--- src/rtl/control_sequencer_pkg.sv ---
// Shared types for the control sequencer: opcode map, FSM states and the
// decoded control word that fans out to the datapath.
package ctrl_pkg;

  localparam int OPCODE_W = 6;

  // Single-cycle (EXEC-commit) class
  localparam logic [5:0] OP_NOP   = 6'h00;
  localparam logic [5:0] OP_ADD   = 6'h01;
  localparam logic [5:0] OP_SUB   = 6'h02;
  localparam logic [5:0] OP_AND   = 6'h03;
  localparam logic [5:0] OP_OR    = 6'h04;
  localparam logic [5:0] OP_ADDI  = 6'h05;
  localparam logic [5:0] OP_MOV   = 6'h06;
  localparam logic [5:0] OP_LDI   = 6'h07;
  localparam logic [5:0] OP_JMP   = 6'h08;
  localparam logic [5:0] OP_BEQZ  = 6'h09;
  // Memory class (commit in MEM after handshake)
  localparam logic [5:0] OP_LOAD  = 6'h10;
  localparam logic [5:0] OP_STORE = 6'h11;
  localparam logic [5:0] OP_PUSH  = 6'h12;
  localparam logic [5:0] OP_POP   = 6'h13;
  localparam logic [5:0] OP_CALL  = 6'h14;
  localparam logic [5:0] OP_RET   = 6'h15;
  localparam logic [5:0] OP_HALT  = 6'h20;

  typedef enum logic [1:0] {FETCH, EXEC, MEM, HALT} state_t;

  typedef enum logic [1:0] {
    ALU_ADD = 2'b00,
    ALU_SUB = 2'b01,
    ALU_AND = 2'b10,
    ALU_OR  = 2'b11
  } alu_ctl_t;

  typedef enum logic [1:0] {
    PC_SEQ  = 2'd0,
    PC_IMM  = 2'd1,
    PC_REG  = 2'd2,
    PC_HOLD = 2'd3
  } pc_ctl_t;

  localparam logic [1:0] SRC2_REG = 2'd0;
  localparam logic [1:0] SRC2_IMM = 2'd1;
  localparam logic [1:0] SRC2_ONE = 2'd2;

  localparam logic [1:0] RES_MEM = 2'd0;
  localparam logic [1:0] RES_ALU = 2'd1;
  localparam logic [1:0] RES_REG = 2'd2;
  localparam logic [1:0] RES_IMM = 2'd3;

  typedef struct packed {
    logic       mem_req;
    logic       mem_write;
    logic       stack_control;
    logic       pc_increment_control;
    pc_ctl_t    pc_control;
    logic       gr_we;
    logic       stack_we;
    logic       write_data_enable;
    logic [1:0] alu_src2;
    alu_ctl_t   alu_ctl;
    logic       branch;
    logic [1:0] result_sel;
  } ctrl_word_t;

  localparam ctrl_word_t CW_NONE = '0;

endpackage

--- src/rtl/control_sequencer_decoder.sv ---
// Combinational opcode decoder: opcode -> control word plus class flags.
// Strobes here are raw; the sequencer qualifies them with its state.
module ctrl_decoder
  import ctrl_pkg::*;
#(
  parameter int OPCODE_W = 6
) (
  input  logic [OPCODE_W-1:0] opcode,
  output ctrl_word_t          cw,
  output logic                is_mem,
  output logic                is_halt,
  output logic                illegal
);

  always_comb begin
    cw      = CW_NONE;
    is_halt = 1'b0;
    illegal = 1'b0;
    case (opcode)
      OP_NOP: ;
      OP_ADD: begin cw.gr_we = 1'b1; cw.result_sel = RES_ALU; end
      OP_SUB: begin cw.gr_we = 1'b1; cw.result_sel = RES_ALU; cw.alu_ctl = ALU_SUB; end
      OP_AND: begin cw.gr_we = 1'b1; cw.result_sel = RES_ALU; cw.alu_ctl = ALU_AND; end
      OP_OR:  begin cw.gr_we = 1'b1; cw.result_sel = RES_ALU; cw.alu_ctl = ALU_OR;  end
      OP_ADDI: begin
        cw.gr_we = 1'b1; cw.result_sel = RES_ALU; cw.alu_src2 = SRC2_IMM;
        cw.pc_increment_control = 1'b1;
      end
      OP_MOV: begin cw.gr_we = 1'b1; cw.result_sel = RES_REG; end
      OP_LDI: begin
        cw.gr_we = 1'b1; cw.result_sel = RES_IMM; cw.pc_increment_control = 1'b1;
      end
      OP_JMP:  begin cw.pc_control = PC_IMM; cw.pc_increment_control = 1'b1; end
      OP_BEQZ: begin cw.branch = 1'b1; cw.pc_increment_control = 1'b1; end
      OP_LOAD: begin cw.mem_req = 1'b1; cw.gr_we = 1'b1; cw.result_sel = RES_MEM; end
      OP_STORE: begin cw.mem_req = 1'b1; cw.mem_write = 1'b1; end
      // Stack ops move SP through the ALU with the constant-one operand
      OP_PUSH: begin
        cw.mem_req = 1'b1; cw.mem_write = 1'b1; cw.stack_control = 1'b1;
        cw.stack_we = 1'b1; cw.alu_src2 = SRC2_ONE; cw.alu_ctl = ALU_SUB;
      end
      OP_POP: begin
        cw.mem_req = 1'b1; cw.stack_we = 1'b1; cw.gr_we = 1'b1;
        cw.result_sel = RES_MEM; cw.alu_src2 = SRC2_ONE;
      end
      OP_CALL: begin
        cw.mem_req = 1'b1; cw.mem_write = 1'b1; cw.stack_control = 1'b1;
        cw.stack_we = 1'b1; cw.write_data_enable = 1'b1; cw.pc_control = PC_IMM;
        cw.pc_increment_control = 1'b1; cw.alu_src2 = SRC2_ONE; cw.alu_ctl = ALU_SUB;
      end
      OP_RET: begin
        cw.mem_req = 1'b1; cw.stack_we = 1'b1; cw.pc_control = PC_REG;
        cw.alu_src2 = SRC2_ONE;
      end
      OP_HALT: is_halt = 1'b1;
      default: illegal = 1'b1;
    endcase
    is_mem = cw.mem_req;
  end

endmodule

--- src/rtl/control_sequencer.sv ---
// Multi-cycle FETCH/EXEC/MEM/HALT control FSM driving the datapath controls.
// Strobes and pc_control are live only in the commit cycle; PC holds otherwise.
module control_sequencer
  import ctrl_pkg::*;
#(
  parameter int OPCODE_W    = 6,
  parameter int CNT_W       = 16,
  parameter int MEM_TIMEOUT = 255
) (
  input  logic             clk,
  input  logic             rst,
  input  logic [15:0]      instr,
  input  logic             mem_ready,
  output logic             mem_req,
  output logic             mem_write,
  output logic             stack_control,
  output logic             pc_increment_control,
  output logic [1:0]       pc_control,
  output logic             general_register_write_enable,
  output logic             stack_write_enable,
  output logic             write_data_enable,
  output logic [1:0]       ALU_soure_2,
  output logic [1:0]       ALU_control,
  output logic             branch,
  output logic [1:0]       general_register_result_select,
  output logic             halted,
  output logic             error,
  output logic [CNT_W-1:0] retired_count
);

  localparam int                TMO_W    = $clog2(MEM_TIMEOUT + 1);
  localparam logic [TMO_W-1:0]  TMO_LAST = TMO_W'(MEM_TIMEOUT - 1);

  state_t           state_q, state_d;
  logic [15:0]      ir_q, ir_d;
  logic [TMO_W-1:0] tmo_q, tmo_d;
  logic             mem_req_q, mem_req_d;
  logic             mem_write_q, mem_write_d;
  logic             error_q, error_d;
  logic [CNT_W-1:0] cnt_q, cnt_d;

  ctrl_word_t cw;
  logic       is_mem, is_halt, illegal, commit;
  logic       unused_operand;

  // Operand fields are consumed by the datapath, not by the sequencer
  assign unused_operand = ^ir_q[15-OPCODE_W:0];

  ctrl_decoder #(.OPCODE_W(OPCODE_W)) u_dec (
    .opcode  (ir_q[15 -: OPCODE_W]),
    .cw      (cw),
    .is_mem  (is_mem),
    .is_halt (is_halt),
    .illegal (illegal)
  );

  always_comb begin
    state_d     = state_q;
    ir_d        = ir_q;
    tmo_d       = tmo_q;
    mem_req_d   = mem_req_q;
    mem_write_d = mem_write_q;
    error_d     = error_q;
    cnt_d       = cnt_q;
    commit      = 1'b0;
    case (state_q)
      FETCH: begin
        ir_d    = instr;
        state_d = EXEC;
      end
      EXEC: begin
        if (illegal) begin
          state_d = HALT;
          error_d = 1'b1;
        end else if (is_halt) begin
          state_d = HALT;
          cnt_d   = cnt_q + 1'b1;
        end else if (is_mem) begin
          state_d     = MEM;
          mem_req_d   = 1'b1;
          mem_write_d = cw.mem_write;
          tmo_d       = '0;
        end else begin
          commit  = 1'b1;
          state_d = FETCH;
        end
      end
      MEM: begin
        if (mem_ready) begin
          commit      = 1'b1;
          state_d     = FETCH;
          mem_req_d   = 1'b0;
          mem_write_d = 1'b0;
        end else if (tmo_q == TMO_LAST) begin
          state_d     = HALT;
          error_d     = 1'b1;
          mem_req_d   = 1'b0;
          mem_write_d = 1'b0;
        end else begin
          tmo_d = tmo_q + 1'b1;
        end
      end
      default: ;
    endcase
    if (commit) cnt_d = cnt_q + 1'b1;
  end

  // Datapath selects stay valid for the whole MEM phase so address and write
  // data are stable under the request; strobes fire only on commit.
  always_comb begin
    pc_control                     = PC_HOLD;
    general_register_write_enable  = 1'b0;
    stack_write_enable             = 1'b0;
    branch                         = 1'b0;
    pc_increment_control           = 1'b0;
    stack_control                  = 1'b0;
    write_data_enable              = 1'b0;
    ALU_soure_2                    = SRC2_REG;
    ALU_control                    = ALU_ADD;
    general_register_result_select = RES_MEM;
    if (commit || state_q == MEM) begin
      stack_control                  = cw.stack_control;
      write_data_enable              = cw.write_data_enable;
      ALU_soure_2                    = cw.alu_src2;
      ALU_control                    = cw.alu_ctl;
      general_register_result_select = cw.result_sel;
    end
    if (commit) begin
      pc_control                    = cw.pc_control;
      general_register_write_enable = cw.gr_we;
      stack_write_enable            = cw.stack_we;
      branch                        = cw.branch;
      pc_increment_control          = cw.pc_increment_control;
    end
  end

  assign mem_req       = mem_req_q;
  assign mem_write     = mem_write_q;
  assign halted        = (state_q == HALT);
  assign error         = error_q;
  assign retired_count = cnt_q;

  always_ff @(posedge clk or negedge rst) begin
    if (!rst) begin
      state_q     <= FETCH;
      ir_q        <= '0;
      tmo_q       <= '0;
      mem_req_q   <= 1'b0;
      mem_write_q <= 1'b0;
      error_q     <= 1'b0;
      cnt_q       <= '0;
    end else begin
      state_q     <= state_d;
      ir_q        <= ir_d;
      tmo_q       <= tmo_d;
      mem_req_q   <= mem_req_d;
      mem_write_q <= mem_write_d;
      error_q     <= error_d;
      cnt_q       <= cnt_d;
    end
  end

endmodule

--- config.mk ---
export PLATFORM = ihp-sg13g2
export DESIGN_NAME = control_sequencer
export DESIGN_NICKNAME = d
export VERILOG_FILES = /design/src/rtl/control_sequencer_pkg.sv /design/src/rtl/control_sequencer_decoder.sv /design/src/rtl/control_sequencer.sv
export SDC_FILE = /design/constraint.sdc
export NUM_CORES = 1
export LEC_CHECK = 0
export BUFFER_PORTS_ARGS = -buffer_cell sg13g2_buf_2
export CORE_MARGIN = 24
export CORE_UTILIZATION = 45
export DETAILED_ROUTE_END_ITERATION = 8
export PLACE_DENSITY = 0.71
export SETUP_SLACK_MARGIN = 0.15
export SLEW_MARGIN = 0
export SYNTH_ARGS = -nofsm -noshare
export SYNTH_HDL_FRONTEND = slang
export SYNTH_HIERARCHICAL = 1
export SYNTH_SLANG_ARGS = --single-unit
export TNS_END_PERCENT = 5
--- constraint.sdc ---
create_clock -name clk -period 1.22 [get_ports clk]
set_clock_uncertainty 0.05 [all_clocks]
set_input_delay 0.122 -clock clk [delete_from_list [all_inputs] [get_ports clk]]
set_output_delay 0.122 -clock clk [all_outputs]
set_load 0.01 [all_outputs]
-- After elaboration in Yosys (flattened, before gate mapping)
Cells that the tools add are included.
- logic and storage cells: 118
- output and inout bits: 34
- bits of input ports: 19
- flip-flop bits (word level): 45
- reduce and logical (&&, ||, !) cells: 23
- mux-type cells: 58
- equality and inequality tests: 28
- add/subtract/negate cells: 2
- operator list (kind ; number):
    16-bit 2-to-1 mux ; 4
    8-bit 2-to-1 mux ; 5
    6-bit by 5-bit equality test with 1-bit output (second input constant) ; 6
    1-bit 2-to-1 mux ; 30
    6-bit by 3-bit equality test with 1-bit output (second input constant) ; 4
    2-bit 2-to-1 mux ; 9
    2-bit one-hot mux with 3 select lines ; 3
    17-bit OR reduction ; 1
    16-bit by 1-bit adder with 16-bit output (second input constant) ; 1
    8-bit one-hot mux with 2 select lines ; 1
    2-bit != test (second input constant) ; 7
    6-bit by 2-bit equality test with 1-bit output (second input constant) ; 2
    6-bit by 4-bit equality test with 1-bit output (second input constant) ; 2
    5-bit OR reduction ; 2
    9-bit OR reduction ; 1
    8-bit by 1-bit adder with 8-bit output (second input constant) ; 1
    8-bit equality test (second input constant) ; 1
    1-bit one-hot mux with 2 select lines ; 4
    2-bit one-hot mux with 2 select lines ; 2
    2-bit nonzero test ; 4
    6-bit by 1-bit equality test with 1-bit output (second input constant) ; 1
    6-bit equality test (second input constant) ; 1
    6-bit zero test ; 1
    6-bit AND reduction ; 1
    14 further kinds ; 17

-- Logic depth before layout (Yosys ltp)
Gate-level depths: netlist of the first run.
- depth after elaboration: 9
- depth in mapped cells: 9
- gate-level depth less buffers: 7

-- Modules after synthesis
The synthesis of the first run kept the hierarchy.
- by module, submodules not included (module ; instances ; area an instance (um^2) ; cells each ; seq. area each (um^2)):
    control_sequencer ; 1 ; 3352.9 ; 184 ; 1714.6
    ctrl_decoder ; 1 ; 638.6 ; 57 ; 0.0

-- Least setup slack after synthesis of the first run
No wires, ideal clock.
- path type: register to output
- start point: reg ir_q[12]
- end point: out ALU_control[0]
- data required time: 1048 ps
- arrival: 1183 ps
- buffers on the path: 1
- cell stages (with the launch flop): 8
- setup slack: -135 ps
- path through: dfrbpq_1 -> buf_8 -> o21ai_1 -> a21o_1 -> a21oi_1 -> nor4_1 -> nor2_2 -> nor2b_1
- cells in the longest elaborated chain, start to end: 9
- elaborated cells between the ends (all ways): 29
- classes of those cells: 16 x eq/ne; 8 x mux; 5 x reduce/logical
- RTL lines (item ; line ; RTL):
    start, declared ; control_sequencer.sv:35 ; logic [15:0] ir_q, ir_d;
    start signal, assigned ; control_sequencer.sv:154 ; ir_q <= ir_d;
    6-bit by 5-bit equality test with 1-bit output ; control_sequencer_decoder.sv:19 ; case (opcode)
    6-bit OR reduction (no line) ; - ;
    1-bit 2-to-1 mux ; control_sequencer_decoder.sv:19 ;
    1-bit 2-to-1 mux ; control_sequencer.sv:78 ; end else if (is_mem) begin
    1-bit 2-to-1 mux ; control_sequencer.sv:75 ; end else if (is_halt) begin
    1-bit 2-to-1 mux ; control_sequencer.sv:72 ; if (illegal) begin
    1-bit one-hot mux with 2 select lines ; control_sequencer.sv:66 ; case (state_q)
    1-bit logical OR ; control_sequencer.sv:121 ; if (commit || state_q == MEM) begin
    2-bit 2-to-1 mux * ; control_sequencer.sv:121 ;
    end, declared ; control_sequencer.sv:23 ; output logic [1:0] ALU_control,
Mark *: on every way between the ends. The rest lies on a longest branch, timed or not.

-- Worst setup path in the final report of the first run
- start point: reg ir_q[14]
- end point: out pc_control[0]
- cells in the longest elaborated chain, start to end: 8
- elaborated cells between the ends (all ways): 28
- classes of those cells: 16 x eq/ne; 8 x mux; 4 x reduce/logical
- RTL lines (item ; line ; RTL):
    6-bit by 5-bit equality test with 1-bit output ; control_sequencer_decoder.sv:19 ;
    6-bit OR reduction (no line) ; - ;
    1-bit 2-to-1 mux ; control_sequencer_decoder.sv:19 ;
    1-bit 2-to-1 mux ; control_sequencer.sv:78 ;
    1-bit 2-to-1 mux ; control_sequencer.sv:75 ;
    1-bit 2-to-1 mux ; control_sequencer.sv:72 ;
    1-bit one-hot mux with 2 select lines ; control_sequencer.sv:66 ;
    2-bit 2-to-1 mux * ; control_sequencer.sv:128 ; if (commit) begin
    end, declared ; control_sequencer.sv:18 ; output logic [1:0] pc_control,
Marks and branches as above.

==> results of run 1 <==
## how the worst max path moves through the flow
stage,from,end,slack (ns),cells after the start
2_1_floorplan,ir_q[14],retired_count[11],-0.09,8
5_1_grt,ir_q[14],general_register_result_select[1],-0.35,8
6_report,ir_q[14],pc_control[0],-0.21,8
4_1_cts,ir_q[14],pc_control[1],-0.23,8
3_3_place_gp,ir_q[14],retired_count[15],-0.07,8
3_5_place_dp,ir_q[14],retired_count[10],-0.10,8
## sequential cells by signal, indices dropped and copies added (netlist names)
| signal | flops |
|---|---|
| error | 1 |
| state_q | 2 |
| mem_write | 1 |
| mem_req | 1 |
| tmo_q | 8 |
| ir_q | 6 |
| retired_count | 16 |
## area by class of cell
type	count	area (µm²)	share of cell area (%)
multi-input combinational	176	1999	42.29
sequential	35	1720	36.38
timing repair buffer	87	742.1	15.69
clock buffer	11	145.2	3.070
inverter	17	94.35	1.995
clock inverter	5	27.22	0.5756
## metal layers
layer   routed length (µm)  GRT usage [%]  vias to the layer above
Metal1                   -              -                     1029
Metal2                4003          12.74                      775
Metal3                3041          8.304                       20
Metal4                  78         0.1392                        0
Metal5                   0              0                        -
## placed cells by master, fill, tap and decap left out, drive strengths merged, types with 11 or more instances in the layout
master,instances
nand2,14
buf,98
nor2b,18
nand4,11
a21oi,19
nor2,13
o21ai,11
xor2,14
inv,22
dfrbpq,35
## metrics by stage
| step | area [µm²] | setup slack (ns) |
|---|---|---|
| finish | 4728 | -0.2054 |
| global route | 4728 | -0.3537 |
| CTS | 4725 | -0.2311 |
| detailed placement | 4523 | -0.1033 |
| global placement | 4523 | -0.07020 |
| floorplan | 4010 | -0.09143 |
## worst max-delay path: stages, from the launching register on
cell	delay, ns
dfrbpq_2	0.19
or2_1	0.12
nor4_2	0.11
buf_1	0.11
a21oi_2	0.04
nor4_2	0.15
a21oi_2	0.10
or2_1	0.13
buf_2	0.09
## power by group through the flow
stage          Clock [µW]  Sequential [µW]  Combinational, µW
4_1_cts               593             1470               39.4
2_1_floorplan           0             1490               8.73
5_1_grt               652             1470               42.9
3_5_place_dp            0             1490               39.4
6_report              574             1470               38.6
3_3_place_gp            0             1490               38.6
## repair_timing
action / in CTS / in global routing
pin swaps: 11 / 3
resized for setup: 5 / 2
cloned: 0 / 0
setup buffers: 2 / 0
setup endpoints to repair: 42 / 43
endpoints found under the hold margin: 0 / 0
==> impl_metrics.ini, run 1 <==
[run_status]
status = complete, but fails checks
violations = negative setup slack

[die]
fp.coreArea_um2 = 8535
taps = 0
num_rows = 24
initial_core_util_pct = 46.68
fp.dieW_um = 142.1
die_area_um2 = 20190
dieHeight_um = 142.1
ios = 53

[drt]
drc = 0
vias = 1824
antenna_left = 0
wl_per_cell_um = 21.52
drt-initial-drc-count = 108
wl_um = 7123
vias_per_cell = 5.511
drtPass1Iterations = 4

[cts]
cts_tree = done
cts_sinks = 35
root_buffer = buf_4
cts_max_path_buffers = 2
postCtsHoldBufs = 0
numCtsBuffers = 9
ctsHtreeMaxLevel = 3
insertion_delay_ns = 0.23
path_clk_slew_ns = 0.04

[placement]
io_buffers = 42
gp_congestion = 0.4780
dp_hpwl_um = 5676
placed_cells = 313

[critical_path]
r2r-end = retired_count[7]
end_kind = output pin
worstPathArrival_ns = 1.25
reg2reg_from = ir_q[14]
critPathLaunchType = register
reg2reg_depth = 9
crit_type = reg -> out
r2r_setup_slack_ns = -0.17
required_ns = 1.05
worstPathMaxFanout = 6

[min_path]
min_from = instr[15]
hold_end = ir_q[15]
hold_depth = 2
hold_class = in -> reg

[global_routing]
grt_antenna_before_repair = 0
grt_max_degree = 9
grt_overflow_total = 0
grt_pass1_wl_um = 11560
grt_pass1_vias = 1937
track_usage_pct = 5.162

[timing]
hold_viol = 0
tns_ns = -5.355
fin_ws_ns = -0.2054
setup_viol = 41
rsz0062_at_grt = true
finalCriticalPeriod_ns = 1.425
finalCritPeriodShare_pct = 116.8
fin_hold_ws_ns = 0.03237
max_freq_mhz = 701.6
drv_slew = 0
fanout_violations = 0
tightest_slew_ns = 0.3129
slew_headroom_pct = 87.52

[layout]
nNetsFinal = 345
drive_gt1_share_pct = 27.79
area_growth_pct = 18.67
fillers = 485
antenna_cells = 0
utilization_pct = 55.40
instances_no_fill = 331

[synth]
ys_warn_count = 4
netlist_area_um2 = 3984
syn_inst = 240
syn_area_per_cell_um2 = 16.60
synthesis.nets = 259

[pwr]
peakVddDrop_uv = 4477
p_switching_uw = 302.2
p_leak_uw = 0.2632
combinationalPowerShare_pct = 1.9
power_density_nw_per_um2 = 440.4
swShare_pct = 14.51
power.total_uw = 2082
seqPwrFrac_pct = 70.6
share_clk_of_total_power_pct = 27.5
intPower_uw = 1780

[run]
drv_cap = 0
(Power assumes the default switching activity.)
==> run 2, diff against run 1 <==
--- a/config.mk
+++ b/config.mk
@@ -6,10 +6,13 @@
 export NUM_CORES = 1
 export LEC_CHECK = 0
 export BUFFER_PORTS_ARGS = -buffer_cell sg13g2_buf_2
+export CELL_PAD_IN_SITES_DETAIL_PLACEMENT = 1
+export CELL_PAD_IN_SITES_GLOBAL_PLACEMENT = 1
 export CORE_MARGIN = 24
-export CORE_UTILIZATION = 45
+export CORE_UTILIZATION = 39
 export DETAILED_ROUTE_END_ITERATION = 8
-export PLACE_DENSITY = 0.71
+export GPL_TIMING_DRIVEN = 0
+export PLACE_DENSITY_LB_ADDON = 0.1
 export SETUP_SLACK_MARGIN = 0.15
 export SLEW_MARGIN = 0
 export SYNTH_ARGS = -nofsm -noshare
==> run 2 against run 1 <==
The run still ends with negative setup slack unresolved. Sequential share of layout area fell by 1.9 points. Register-to-register slack got worse by 0.13 ns. Global-route usage rose by 0.71 points. Highest routed layer unchanged.
==> impl_metrics.ini, run 2 (synthesis gave the netlist of run 1 again) <==
[layout]
area_growth_pct = 25.77
utilization_pct = 50.59
layout_common_cells = buf_2, buf_1, dfrbpq_1
ff_latch_area_um2 = 1727
fillers = 682
instances_no_fill = 333
nNetsFinal = 347
largest_register_ffs = 16
drive_gt1_share_pct = 33.93
multi_input_area_um2 = 2023
antenna_cells = 0
mostFrequentLayoutCell = buf_2

[timing]
max_freq_mhz = 641.1
slew_headroom_pct = 84.55
setup_viol = 40
finalCriticalPeriod_ns = 1.560
fanout_violations = 0
tightest_slew_ns = 0.3875
finalCritPeriodShare_pct = 127.9
hold_viol = 0
rsz0062_at_grt = true
drv_slew = 0
tns_ns = -10.32
fin_ws_ns = -0.3398

[pwr]
power_density_nw_per_um2 = 421.7
share_clk_of_total_power_pct = 28.6
p_leak_uw = 0.3059
swShare_pct = 15.81
p_switching_uw = 334.0
intPower_uw = 1779
peakVddDrop_uv = 3415
power.total_uw = 2113
seqPwrFrac_pct = 69.6
combinationalPowerShare_pct = 1.9

[placement]
io_buffers = 41
gp_congestion = 0.5033
placed_cells = 295
dp_hpwl_um = 6655

[run]
drv_cap = 0

[global_routing]
grt_overflow_total = 0
grt_pass1_vias = 2116
track_usage_pct = 5.874
grt_pass1_wl_um = 14220
grt_max_degree = 9
grt_antenna_before_repair = 0

[critical_path]
end_kind = output pin
worstPathArrival_ns = 1.39
cp_slowest_cell = dfrbpq_2
worstPathMaxFanout = 6
critical_path.max_stage_delay_ns = 0.21
required_ns = 1.05
critPathLaunchType = register
path_cells = buf_16 > buf_8 > nor4_2 > a21oi_2 > nor4_2 > a21oi_2 > or2_1 > buf_2
crit_type = reg -> out

[drt]
wl_metal3_um = 3798
drtPass1Iterations = 4
drt-initial-drc-count = 84
vias = 1969
drc = 0
wl_um = 9061
metal2Wirelength_um = 5100
antenna_left = 0
wl_metal4_um = 162
vias_per_cell = 5.913
wl_per_cell_um = 27.21

[cts]
cts_max_path_buffers = 2
ctsHtreeMaxLevel = 3
postCtsHoldBufs = 0
root_buffer = buf_4
path_clk_slew_ns = 0.05
cts_sinks = 35
insertion_delay_ns = 0.24
numCtsBuffers = 9
cts_tree = done

[run_status]
status = complete, but fails checks
violations = negative setup slack

[die]
taps = 0
fp.coreArea_um2 = 9907
ios = 53
initial_core_util_pct = 40.22
die_area_um2 = 22220
dieHeight_um = 149.1
fp.dieW_um = 149.1
num_rows = 26

[min_path]
hold_class = in -> reg
==> run 2: critical path, delay by kind of cell (launching register included) <==
| kind | cells | cell delay (ns) |
|---|---|---|
| simple gates | 3 | 0.53 |
| buf+inv | 3 | 0.24 |
| flops | 1 | 0.21 |
| compound gates | 2 | 0.18 |
==> run 2: path summary, 6_finish.rpt <==
kind / depth (start not counted) / slack, ns / startpoint / endpoint
min: 2 / 0.02 / instr[13] / ir_q[13]
min in group asynchronous: 2 / 0.20 / rst / tmo_q[6]
max reg2reg: 9 / -0.30 / ir_q[13] / mem_write
min reg2reg: 1 / 0.23 / retired_count[15] / retired_count[15]
max in group asynchronous: 3 / 0.56 / rst / retired_count[11]
max: 8 / -0.34 / ir_q[13] / pc_control[1]
==> run 2: cell type report <==
cell class / count / area share (%)
Buffer: 12 / 4.164
Clock buffer: 11 / 2.896
Clock inverter: 5 / 0.5431
Inverter: 17 / 1.919
Multi-Input combinational cell: 176 / 40.37
Sequential cell: 35 / 34.47
Timing Repair Buffer: 77 / 15.64
==> run 2: routing by layer <==
metal   global-route usage [%]  vias to the layer above  part of all wire [%]
Metal1                       -                     1040                     -
Metal2                   15.46                      907                    56
Metal3                   8.713                       22                    42
Metal4                  0.1048                        0                   1.8
Metal5                       0                        -                     0
==> run 2: per-stage QoR <==
stage | instance area (µm²) | hold slack [ns] | setup slack [ns]
after floorplan | 4010 | 0.1690 | -0.09143
after global placement | 4382 | 0.2158 | -0.4856
after detailed placement | 4483 | 0.2196 | -0.6727
after CTS | 4962 | 0.01917 | -0.3525
after global routing | 5011 | 0.001918 | -0.4843
final | 5011 | 0.02460 | -0.3398
==> run 2: timing repair <==
action,4_1_cts,5_1_grt
resized for setup,27,9
gates cloned,0,0
setup buffers,21,1
pin swaps,22,7
endpoints found under the setup margin,43,43
==> run 2: power groups by stage <==
stage / combinational [µW] / sequential, µW / clock (µW)
after CTS: 40.6 / 1470 / 621
after global placement: 34.5 / 1490 / 0
after global routing: 44.9 / 1470 / 689
after detailed placement: 40.4 / 1490 / 0
final: 39.5 / 1470 / 604
after floorplan: 8.73 / 1490 / 0
==> run 3, diff against run 2 <==
--- a/config.mk
+++ b/config.mk
@@ -8,13 +8,14 @@
 export BUFFER_PORTS_ARGS = -buffer_cell sg13g2_buf_2
 export CELL_PAD_IN_SITES_DETAIL_PLACEMENT = 1
 export CELL_PAD_IN_SITES_GLOBAL_PLACEMENT = 1
+export CORE_ASPECT_RATIO = 1.4
 export CORE_MARGIN = 24
 export CORE_UTILIZATION = 39
 export DETAILED_ROUTE_END_ITERATION = 8
 export GPL_TIMING_DRIVEN = 0
 export PLACE_DENSITY_LB_ADDON = 0.1
 export SETUP_SLACK_MARGIN = 0.15
-export SLEW_MARGIN = 0
+export SLEW_MARGIN = 10
 export SYNTH_ARGS = -nofsm -noshare
 export SYNTH_HDL_FRONTEND = slang
 export SYNTH_HIERARCHICAL = 1
==> run 3 against run 2 <==
The run still ends with negative setup slack unresolved. Sequential cell count unchanged. Setup slack worse by 0.079 ns. Hold slack better by 0.0044 ns. Non-clock buffer count down 1. Sequential power about the same. Critical path depth up 2. Cell count down 0.30%. Total power up 0.35%. Routed wire length up 2.1%. Sequential share of layout area down 0.16 points. Die area up 0.62%. Register-to-register slack worse by 0.12 ns. Critical path type is now reg -> reg.
==> impl_metrics.ini, run 3 (synthesis gave the netlist of run 1 again) <==
[run_status]
status = complete, but fails checks
violations = negative setup slack

[pwr]
power_density_nw_per_um2 = 421.6
seqPwrFrac_pct = 69.3
peakVddDrop_uv = 2986
p_switching_uw = 341.0
share_clk_of_total_power_pct = 28.8
intPower_uw = 1779
swShare_pct = 16.08
combinationalPowerShare_pct = 1.9
p_leak_uw = 0.2865

[layout]
drive_gt1_share_pct = 33.43
nNetsFinal = 346
area_growth_pct = 26.23
largest_register_ffs = 16
design_area_um2 = 5030
instances_no_fill = 332
fillers = 673
utilization_pct = 52.20
antenna_cells = 0
multi_input_area_um2 = 2019
layout_common_cells = buf_2, dfrbpq_1, buf_1
ff_latch_area_um2 = 1725
mostFrequentLayoutCell = buf_2

[placement]
dp_hpwl_um = 6807
placed_cells = 296
placed_cell_area_um2 = 4491
gp_congestion = 0.4968
io_buffers = 41

[die]
num_rows = 30
fp.dieW_um = 133.4
fp.coreArea_um2 = 9634
initial_core_util_pct = 41.36
taps = 0
dieHeight_um = 167.6
die_area_um2 = 22360
ios = 53

[drt]
top_layer = Metal4
drc = 0
wl_per_cell_um = 27.88
vias = 1991
vias_per_cell = 5.997
wl_metal3_um = 3623
wl_um = 9255
drtPass1Iterations = 4
drt-initial-drc-count = 78
wl_metal4_um = 113
metal2Wirelength_um = 5518
antenna_left = 0

[timing]
rsz0062_at_grt = true
max_freq_mhz = 610.2
tightest_slew_ns = 0.4069
hold_viol = 0
finalCritPeriodShare_pct = 134.3
fin_ws_ns = -0.4188
slew_headroom_pct = 83.77
fanout_violations = 0
finalCriticalPeriod_ns = 1.639
drv_slew = 0
setup_viol = 42
tns_ns = -13.75

[global_routing]
grt_overflow_total = 0
grt_max_degree = 9
grt_pass1_wl_um = 14280
grt_pass1_vias = 2074
track_usage_pct = 5.789
grt_antenna_before_repair = 0

[critical_path]
critPathLaunchType = register
reg2reg_depth = 10
end_kind = register
worstPathMaxFanout = 8
required_ns = 1.27
crit_type = reg -> reg
worstPathArrival_ns = 1.69

[cts]
ctsHtreeMaxLevel = 3
postCtsHoldBufs = 0
cts_max_path_buffers = 2
insertion_delay_ns = 0.23
cts_sinks = 35
root_buffer = buf_4
numCtsBuffers = 9
path_clk_slew_ns = 0.04
cts_tree = done

[run]
drv_cap = 0

[min_path]
hold_class = in -> reg
hold_depth = 2
==> run 3: final cells by class <==
class,count,share of cell area [%]
Inverter,17,1.912
Timing Repair Buffer,76,16.05
Multi-Input combinational cell,176,40.15
Buffer,12,4.149
Clock inverter,5,0.5411
Clock buffer,11,2.886
Sequential cell,35,34.31
==> run 3: metrics by stage <==
stage / setup WS [ns] / total power, µW / hold WS, ns
4_1_cts: -0.3554 / 2135 / 0.02192
6_report: -0.4188 / 2121 / 0.02900
5_1_grt: -0.5283 / 2193 / 0.007422
2_1_floorplan: -0.09143 / 1495 / 0.1690
3_3_place_gp: -0.4500 / 1521 / 0.2168
3_5_place_dp: -0.6712 / 1528 / 0.2285
==> run 3: layer usage <==
metal / vias up / global-route usage (%)
Metal5: - / 0
Metal4: 0 / 0
Metal3: 22 / 8.061
Metal2: 928 / 15.95
Metal1: 1041 / -
==> run 3: worst max-delay path: stages, from the launching register on <==
cell and delay [ns]:
dfrbpq_2 0.21, or2_1 0.16, nor4_2 0.21, buf_1 0.11, and2_2 0.11, nand2b_1 0.09, nand4_1 0.16, buf_4 0.14
buf_16 0.09, a21oi_2 0.07, xor2_1 0.11
==> run 3: final timing paths <==
| check | from | end | slack [ns] |
|---|---|---|---|
| max | ir_q[12] | retired_count[12] | -0.42 |
| max reg2reg | ir_q[12] | retired_count[12] | -0.42 |
| min | instr[10] | ir_q[10] | 0.03 |
| min in group asynchronous | rst | retired_count[6] | 0.14 |
| min reg2reg | retired_count[15] | retired_count[15] | 0.24 |
| max in group asynchronous | rst | retired_count[0] | 0.38 |
==> run 3: power by group through the flow <==
stage / Clock (µW) / Sequential, µW / Combinational, µW
5_1_grt: 679 / 1470 / 46.1
3_5_place_dp: 0 / 1490 / 41.7
2_1_floorplan: 0 / 1490 / 8.73
3_3_place_gp: 0 / 1490 / 35.0
6_report: 610 / 1470 / 41.0
4_1_cts: 624 / 1470 / 42.3
==> run 3: timing repair <==
item / 4_1_cts / 5_1_grt
resized for setup: 30 / 5
endpoints found under the setup margin: 43 / 43
pin swaps: 17 / 9
setup buffers: 13 / 7
gates cloned: 0 / 0
